$ cat config.mk
export PLATFORM = ihp-sg13g2
export DESIGN_NAME = cache_l1_dm
export DESIGN_NICKNAME = d
export VERILOG_FILES = /design/src/rtl/cpu_pkg.sv /design/src/rtl/lsu_align.sv /design/src/rtl/cache_l1_dm.sv
export SDC_FILE = /design/constraint.sdc
export NUM_CORES = 2
export LEC_CHECK = 0
export BUFFER_PORTS_ARGS = -buffer_cell sg13g2_buf_2
export CAP_MARGIN = 15
export CELL_PAD_IN_SITES_DETAIL_PLACEMENT = 1
export CELL_PAD_IN_SITES_GLOBAL_PLACEMENT = 2
export CORE_UTILIZATION = 48
export CTS_CLUSTER_SIZE = 8
export DETAILED_ROUTE_END_ITERATION = 6
export HOLD_SLACK_MARGIN = 0.05
export PLACE_DENSITY_LB_ADDON = 0.15
export SETUP_SLACK_MARGIN = 0.1
export SLEW_MARGIN = 20
export SYNTH_ARGS = -nofsm -noshare
export SYNTH_HDL_FRONTEND = slang
export SYNTH_MEMORY_MAX_BITS = 65536
export SYNTH_SLANG_ARGS = --single-unit
export TNS_END_PERCENT = 20
$ cat constraint.sdc
create_clock -name clk -period 2.8 [get_ports clk]
set_input_delay 0 -clock clk [delete_from_list [all_inputs] [get_ports clk]]
set_output_delay 0 -clock clk [all_outputs]
set_load 0.02 [all_outputs]
$ cat src/rtl/cpu_pkg.sv
// Shared load/store size codes, cache FSM state and line layout for the L1 data cache.
// Tags are stored zero-extended to TAG_MAX_W so a single line type serves every ADDR_W/LINES setting.
package cpu_pkg;

    localparam logic [2:0] MASK_B  = 3'b000;
    localparam logic [2:0] MASK_H  = 3'b001;
    localparam logic [2:0] MASK_W  = 3'b010;
    localparam logic [2:0] MASK_BU = 3'b100;
    localparam logic [2:0] MASK_HU = 3'b101;

    localparam int TAG_MAX_W = 32;

    typedef enum logic [1:0] {
        IDLE  = 2'd0,
        FILL  = 2'd1,
        WTHRU = 2'd2,
        RESP  = 2'd3
    } cache_state_t;

    typedef struct packed {
        logic                 valid;
        logic [TAG_MAX_W-1:0] tag;
        logic [31:0]          data;
    } cache_line_t;

    function automatic logic load_mask_ok(input logic [2:0] m);
        return (m == MASK_B) || (m == MASK_H) || (m == MASK_W) ||
               (m == MASK_BU) || (m == MASK_HU);
    endfunction

    // Stores only come in signed-code flavours; the unsigned codes are load-only.
    function automatic logic store_mask_ok(input logic [2:0] m);
        return (m == MASK_B) || (m == MASK_H) || (m == MASK_W);
    endfunction

endpackage

$ cat src/rtl/lsu_align.sv
// Byte/halfword lane logic: STORE=1 merges wdata_i into word_i, STORE=0 extracts and extends from word_i.
// Purely combinational; the cache instantiates one of each.
module lsu_align
    import cpu_pkg::*;
#(
    parameter bit STORE = 1'b0
) (
    input  logic [31:0] word_i,
    input  logic [31:0] wdata_i,
    input  logic [2:0]  mask_i,
    input  logic [1:0]  off_i,
    output logic [31:0] result_o
);

    logic [7:0]  byte_sel;
    logic [15:0] half_sel;
    logic [31:0] merged;
    logic [31:0] extracted;

    always_comb begin
        byte_sel  = word_i[{off_i, 3'b000} +: 8];
        half_sel  = off_i[1] ? word_i[31:16] : word_i[15:0];
        merged    = word_i;
        extracted = '0;
        case (mask_i)
            MASK_B: begin
                merged[{off_i, 3'b000} +: 8] = wdata_i[7:0];
                extracted = {{24{byte_sel[7]}}, byte_sel};
            end
            MASK_H: begin
                merged[{off_i[1], 4'b0000} +: 16] = wdata_i[15:0];
                extracted = {{16{half_sel[15]}}, half_sel};
            end
            MASK_W: begin
                merged    = wdata_i;
                extracted = word_i;
            end
            MASK_BU: extracted = {24'b0, byte_sel};
            MASK_HU: extracted = {16'b0, half_sel};
            default: ;
        endcase
        result_o = STORE ? merged : extracted;
    end

endmodule

$ cat src/rtl/cache_l1_dm.sv
// Direct-mapped, write-through, one-word-line L1 data cache with a req/ack memory port.
// Define CACHE_STATS_EN to add saturating hit_cnt/miss_cnt outputs.
module cache_l1_dm
    import cpu_pkg::*;
#(
    parameter int ADDR_W = 10,
    parameter int LINES  = 64
`ifdef CACHE_STATS_EN
    ,
    parameter int CNT_W  = 32
`endif
) (
    input  logic              clk,
    input  logic              reset,
    input  logic              rd_en,
    input  logic              wr_en,
    input  logic [ADDR_W-1:0] addr,
    input  logic [2:0]        mask,
    input  logic [31:0]       data_in,
    output logic              stall,
    output logic [31:0]       data_out,
    output logic              mem_req,
    output logic              mem_we,
    output logic [ADDR_W-1:0] mem_addr,
    output logic [31:0]       mem_wdata,
    input  logic              mem_ack,
    input  logic [31:0]       mem_rdata,
    output cache_state_t      state_o
`ifdef CACHE_STATS_EN
    ,
    output logic [CNT_W-1:0]  hit_cnt,
    output logic [CNT_W-1:0]  miss_cnt
`endif
);

    localparam int IDX_W = $clog2(LINES);
    localparam int TAG_W = ADDR_W - IDX_W - 2;

    cache_state_t state_q, state_d;
    cache_line_t  lines_q [LINES];
    logic         pend_q;
    logic         mem_req_q, mem_we_q;
    logic [ADDR_W-1:0] mem_addr_q;
    logic [31:0]  mem_wdata_q;

    logic [IDX_W-1:0]     idx;
    logic [TAG_W-1:0]     req_tag;
    logic [TAG_MAX_W-1:0] tag_ext;
    logic [ADDR_W-1:0]    word_addr;
    cache_line_t          line_rd;
    logic                 hit, ld_req, st_req;
    logic [31:0]          merge_old, merged_word, load_word;

    assign idx       = addr[IDX_W+1:2];
    assign req_tag   = addr[ADDR_W-1:IDX_W+2];
    assign tag_ext   = TAG_MAX_W'(req_tag);
    assign word_addr = {addr[ADDR_W-1:2], 2'b00};
    assign line_rd   = lines_q[idx];
    assign hit       = line_rd.valid && (line_rd.tag == tag_ext);
    assign ld_req    = rd_en && !wr_en && load_mask_ok(mask);
    assign st_req    = wr_en && store_mask_ok(mask);

    // A partial-store miss merges into the word arriving from memory rather than the stale line.
    assign merge_old = (state_q == FILL) ? mem_rdata : line_rd.data;

    lsu_align #(.STORE(1'b1)) u_merge (
        .word_i  (merge_old),
        .wdata_i (data_in),
        .mask_i  (mask),
        .off_i   (addr[1:0]),
        .result_o(merged_word)
    );

    lsu_align #(.STORE(1'b0)) u_extract (
        .word_i  (line_rd.data),
        .wdata_i (data_in),
        .mask_i  (mask),
        .off_i   (addr[1:0]),
        .result_o(load_word)
    );

    always_ff @(posedge clk) begin
        if (reset) state_q <= IDLE;
        else       state_q <= state_d;
    end

    always_comb begin
        state_d = state_q;
        case (state_q)
            IDLE: begin
                if (st_req)              state_d = (hit || mask == MASK_W) ? WTHRU : FILL;
                else if (ld_req && !hit) state_d = FILL;
            end
            FILL:    if (mem_ack) state_d = pend_q ? WTHRU : RESP;
            WTHRU:   if (mem_ack) state_d = IDLE;
            RESP:    state_d = IDLE;
            default: state_d = IDLE;
        endcase
    end

    always_comb begin
        stall    = 1'b0;
        data_out = '0;
        case (state_q)
            IDLE: begin
                stall = st_req || (ld_req && !hit);
                if (ld_req && hit) data_out = load_word;
            end
            FILL:    stall = 1'b1;
            WTHRU:   stall = !mem_ack;
            RESP:    if (ld_req) data_out = load_word;
            default: ;
        endcase
    end

    // Line storage and the registered memory port; only valid bits need a reset value.
    always_ff @(posedge clk) begin
        if (reset) begin
            for (int i = 0; i < LINES; i++) lines_q[i].valid <= 1'b0;
            pend_q      <= 1'b0;
            mem_req_q   <= 1'b0;
            mem_we_q    <= 1'b0;
            mem_addr_q  <= '0;
            mem_wdata_q <= '0;
        end else begin
            case (state_q)
                IDLE: begin
                    if (st_req) begin
                        mem_req_q  <= 1'b1;
                        mem_addr_q <= word_addr;
                        if (hit || mask == MASK_W) begin
                            lines_q[idx] <= '{valid: 1'b1, tag: tag_ext, data: merged_word};
                            mem_we_q     <= 1'b1;
                            mem_wdata_q  <= merged_word;
                            pend_q       <= 1'b0;
                        end else begin
                            mem_we_q <= 1'b0;
                            pend_q   <= 1'b1;
                        end
                    end else if (ld_req && !hit) begin
                        mem_req_q  <= 1'b1;
                        mem_we_q   <= 1'b0;
                        mem_addr_q <= word_addr;
                        pend_q     <= 1'b0;
                    end
                end
                FILL: begin
                    if (mem_ack) begin
                        if (pend_q) begin
                            lines_q[idx] <= '{valid: 1'b1, tag: tag_ext, data: merged_word};
                            mem_we_q     <= 1'b1;
                            mem_wdata_q  <= merged_word;
                        end else begin
                            lines_q[idx] <= '{valid: 1'b1, tag: tag_ext, data: mem_rdata};
                            mem_req_q    <= 1'b0;
                        end
                    end
                end
                WTHRU: begin
                    if (mem_ack) begin
                        mem_req_q <= 1'b0;
                        mem_we_q  <= 1'b0;
                        pend_q    <= 1'b0;
                    end
                end
                default: ;
            endcase
        end
    end

    assign mem_req   = mem_req_q;
    assign mem_we    = mem_we_q;
    assign mem_addr  = mem_addr_q;
    assign mem_wdata = mem_wdata_q;
    assign state_o   = state_q;

`ifdef CACHE_STATS_EN
    logic [CNT_W-1:0] hit_cnt_q, miss_cnt_q;

    always_ff @(posedge clk) begin
        if (reset) begin
            hit_cnt_q  <= '0;
            miss_cnt_q <= '0;
        end else if (state_q == IDLE && (ld_req || st_req)) begin
            if (hit && hit_cnt_q != '1)   hit_cnt_q  <= hit_cnt_q + 1'b1;
            if (!hit && miss_cnt_q != '1) miss_cnt_q <= miss_cnt_q + 1'b1;
        end
    end

    assign hit_cnt  = hit_cnt_q;
    assign miss_cnt = miss_cnt_q;
`endif

endmodule
[Word-level counts from Yosys, hierarchy flattened]
Memory sizes are Yosys's and may differ from the RTL's.
Cells that the tools add are included.
Cells by class
  shift-type cells: 5
  mux-type cells: 60
  reduce and logical (&&, ||, !) cells: 28
  equality and inequality tests: 15
  add/sub/neg operators: 2
  bitwise operators: 2
Operators with widths (number)
  two-way mux 32 bit: 7
  case mux 32 bit (5 select lines): 1
  case mux 32 bit (2 select lines): 2
  two-way mux 35 bit: 3
  case mux 32 bit (3 select lines): 1
  bitwise mux 32 bit: 2
  OR reduction 35 bit: 1
  == test 32 x 2 -> 1 bit: 1
  variable shift 16 x 7 -> 32 bit, first input constant: 1
  variable shift 8 x 7 -> 32 bit, first input constant: 1
  indexed part select 16 x 7 -> 32 bit: 1
  indexed part select 32 x 6 -> 8 bit: 1
  indexed part select 8 x 7 -> 32 bit: 1
  two-way mux 1 bit: 29
  two-way mux 10 bit: 2
  two-way mux 16 bit: 1
  AND reduction 5 bit: 3
  negator 5 -> 7 bit: 2
  two-way mux 2 bit: 6
  inequality test 2 bit, second input constant: 6
  case mux 1 bit (3 select lines): 3
  case mux 2 bit (4 select lines): 1
  == test 3 bit, second input constant: 2
  logical AND 1 bit: 6
  16 further kinds: 28
Storage, ports and cells
  bits in writable memories: 2240
  register bits: 47
  word-level logic and storage cells: 119
  output and inout port bits: 79
  memories kept: 1
  input port bits: 82
Memory list
  lines_q: depth 64, width 35, rd ports 1, clocked after Yosys merged registers in 0, write ports 64, RTL line cache_l1_dm.sv:40  | cache_line_t lines_q [LINES];

[Logic depth before layout (Yosys ltp)]
An unclocked memory read counts as a cell.
  depth after elaboration: 13
  mapped depth: 21
  depth with buffers taken out: 10

[Cells and area by module]
Synthesis repeated with hierarchy kept, for this count alone.
Second synthesis, totals
  cell total of the unflattened synthesis: 7662
  area total of the unflattened synthesis: 193057.0 um^2
By module, submodules not included
  cache_l1_dm: instances 1, area each 190452.8 um^2, cells an instance 7399
  lsu_align at u_merge: instances 1, area each 1465.4 um^2, cells an instance 150
  lsu_align at u_extract: instances 1, area each 1138.8 um^2, cells an instance 113

[Worst setup path after synthesis]
No wires, ideal clock.
  path type: input port to flip-flop
  start: in addr[4]
  end: mem lines_q[10][16] in the netlist's numbering
  stages: 18
  data arrival time: 1.984 ns
  buffers on the path: 8
  slack: 0.698 ns
  cells stage by stage: buf_16 > buf_16 > mux2_1 > a221oi_1 > o21ai_1 > a221oi_1 > nand3_1 > or3_1 > a221oi_1 > buf_8 > o21ai_1 > buf_4 > buf_16 > buf_16 > or3_1 > buf_16 > buf_16 > mux2_1
RTL lines
  start: declaration: RTL line cache_l1_dm.sv:17  | input logic [ADDR_W-1:0] addr,
  end: declaration: RTL line cache_l1_dm.sv:40

==> out/results.txt <==
clock root cell: buf_16
wirelength, routed: 614000 µm
Die H: 690 µm
H-tree lvl count: 6
Crit Path Category: register to register
Max VDD drop: 7.68 mV
Die X-Extent: 690 µm
min Tclk post-route: 3210 ps
worst hold margin: 220 ps
ys flop type: dfrbpq_1
Reg clk slew, reported paths: 30 ps
post-route setup TNS: -641820 ps
ANT nets after route: 0
Yosys top cell area share: 0.543
#FFs+latches synth: 2285
row cnt: 172
Critical Path Source Type: register
Final Skew: 19.3 ps
critical path capture point type: register
largest family of logic cells by synthesized area: multiplexers
outcome: complete, but fails checks
DR WL/cell: 50.0 µm
Mapped Cells: 8202
Compound-Gate Fraction of Synth Area: 0.0769
worst min path class: input port to register
Clk Latency, worst-skew pair: 490 ps
Initial Util: 0.484
post-synthesis sequential area ratio: 0.543
part of the cycle the worst path needs: 1.15
total gr overflow: 0
Total GRT Usage: 0.160
Design Area, Final: 259000 µm²
CTS Buf Count: 367
first drt pass iteration count: 5
CTS sink cnt: 2285
Port Buffer Count: 158
Synth area leader: dfrbpq_1
vias per std cell: 6.55
largest net degree at the start of global routing: 17
post-synth cell types: 42
Tap Count: 0
antenna violations before repair: 4
failing checks: fanout limit, setup timing
Slew @ Worst Pin: 567 ps
Core ar.: 426000 µm²
Rel. slew slack: 0.774
Max FO, Critical Path: 8
Max Root-Sink Buffers: 4
placed instance area: 233000 µm²
Leak: 11600 nW
cell area after synthesis: 206000 µm²
Max Clk Rate: 311 MHz
Worst EP arrival: 3580 ps
max cap viols: 0
Cells after DPL: 11700
multi-input logic area: 71400 µm²
top cells by count, synth: 2463 x mux2_1, 2285 x dfrbpq_1, 729 x a22oi_1
Layout fillers: 23600
number of global-route vias before repair: 84300
DRC viols: 0
RSZ-0062 raised after global routing: true
final-report max-slew violation count: 0
io pins: 161
XOR/XNOR Fraction of Synth Area: 0
# setup viols final: 2292
top-count cell post-synth: mux2_1
worst path required time: 3170 ps
register area: 112000 µm²
fin cells: 12300
share of cells above drive strength 1: 0.173
pins over their fanout limit: 1
Synth warnings: 1
pwr/cell area: 319 nW/µm²
endpoints failing hold: 0
detailed-route via count: 80400
placer's final routability congestion estimate: 0.500
Syn-to-layout area delta: 25.8%
first-iteration detailed-routing DRC count: 5539
Synth area leaders: dfrbpq_1 54%, mux2_1 22%, buf_16 5.8%, a22oi_1 3.8%, buf_8 2.4%
HPWL Detailed: 471000 µm
simple-gate share of the synthesized area: 0.0350
layout net count: 12300
first-pass GRT wire length: 831000 µm
post-synthesis mux area share: 0.233
DIE AREA: 476000 µm²
final worst slack: -411 ps
CTS tree: done
Syn Area/Cell: 25.1 µm²
power by group:
| part | internal [mW] | switching, mW |
|---|---|---|
| Sequential | 44.8 | 0.156 |
| Combinational | 2.49 | 3.70 |
| Clock | 20.9 | 10.8 |
stage by stage:
| step | worst slack (ps) | utilization | total power, mW |
|---|---|---|---|
| final | -411 | 0.609 | 82.8 |
| after global routing | -570 | 0.609 | 84.2 |
| after CTS | -369 | 0.602 | 82.4 |
| after detailed placement | -895 | 0.547 | 51.1 |
| after global placement | -868 | 0.547 | 51.0 |
| after floorplan | 698 | - | 48.3 |
cells by family (layout without fill, tap and decap cells):
group	Yosys count	count (layout)
AOI/OAI and AO/OA	1458	1458
buffers and inverters	1121	2905
DFF	2285	2285
muxes	2563	2563
other	2	2290
and+or+nand+nor	773	773
cell usage in the layout, fill, tap and decap left out, drive strengths merged, types with 47 or more instances in the layout:
cell type,netlist,layout
nand2,126,126
o21ai,303,303
dlygate4sd3,0,111
nor2,158,158
tiehi,1,2285
a221oi,194,194
a21oi,160,160
a22oi,729,729
nand3,80,80
nand4,116,116
buf,1007,2680
mux4,77,77
mux2,2486,2486
nor3,47,47
dfrbpq,2285,2285
a21o,72,72
or3,68,68
inv,114,114
and2,48,48
flip-flops by register name (all words and copies together), names as in the netlist:
signal	flops
mem_addr	8
pend_q	1
mem_req	1
mem_wdata	32
lines_q	2240
state_o	2
mem_we	1
layer usage:
metal	GRT usage	up-vias	wire length [µm]
Metal1	-	37900	-
Metal5	0	-	498
Metal4	0.00694	31	24700
Metal3	0.276	2359	290000
Metal2	0.363	40100	299000
critical path, cell delays in order (launching register included):
cell and delay, ps:
dfrbpq_2 180, mux2_1 130, a221oi_1 150, a21oi_1 80, o21ai_1 230, buf_2 150, nand4_1 170, buf_2 130
or3_1 130, a221oi_1 300, buf_2 190, buf_2 90, o21ai_1 110, buf_8 170, buf_8 90, buf_16 70
buf_16 70, or3_1 170, buf_1 100, buf_4 100, buf_8 110, mux2_1 150
worst paths after layout:
check                     to  cells after the start             from  slack (ps)
max          lines_q[29][12]                     21   lines_q[2][32]        -410
min            mem_wdata[29]                      8          mask[0]         220
max reg2reg  lines_q[29][12]                     21   lines_q[2][32]        -410
min reg2reg  lines_q[12][34]                      2  lines_q[12][34]         290
timing repair:
item / 4_1_cts / 5_1_grt
resized for setup: 249 / 202
hold endpoints to repair: 529 / 0
pin swaps: 15 / 16
setup endpoints to repair: 2313 / 2314
hold buffers: 111 / 0
setup buffers: 31 / 44
area by class of cell:
type | count | share of cell area
flip-flops and latches | 2285 | 0.432
multi-input cells | 4794 | 0.275
repair buffers | 2389 | 0.156
clock buffers | 402 | 0.0703
tie cells | 2287 | 0.0640
inverters | 114 | 0.00246
diodes | 3 | 0.0000630
Note: power is estimated with default switching activity, not from simulation.
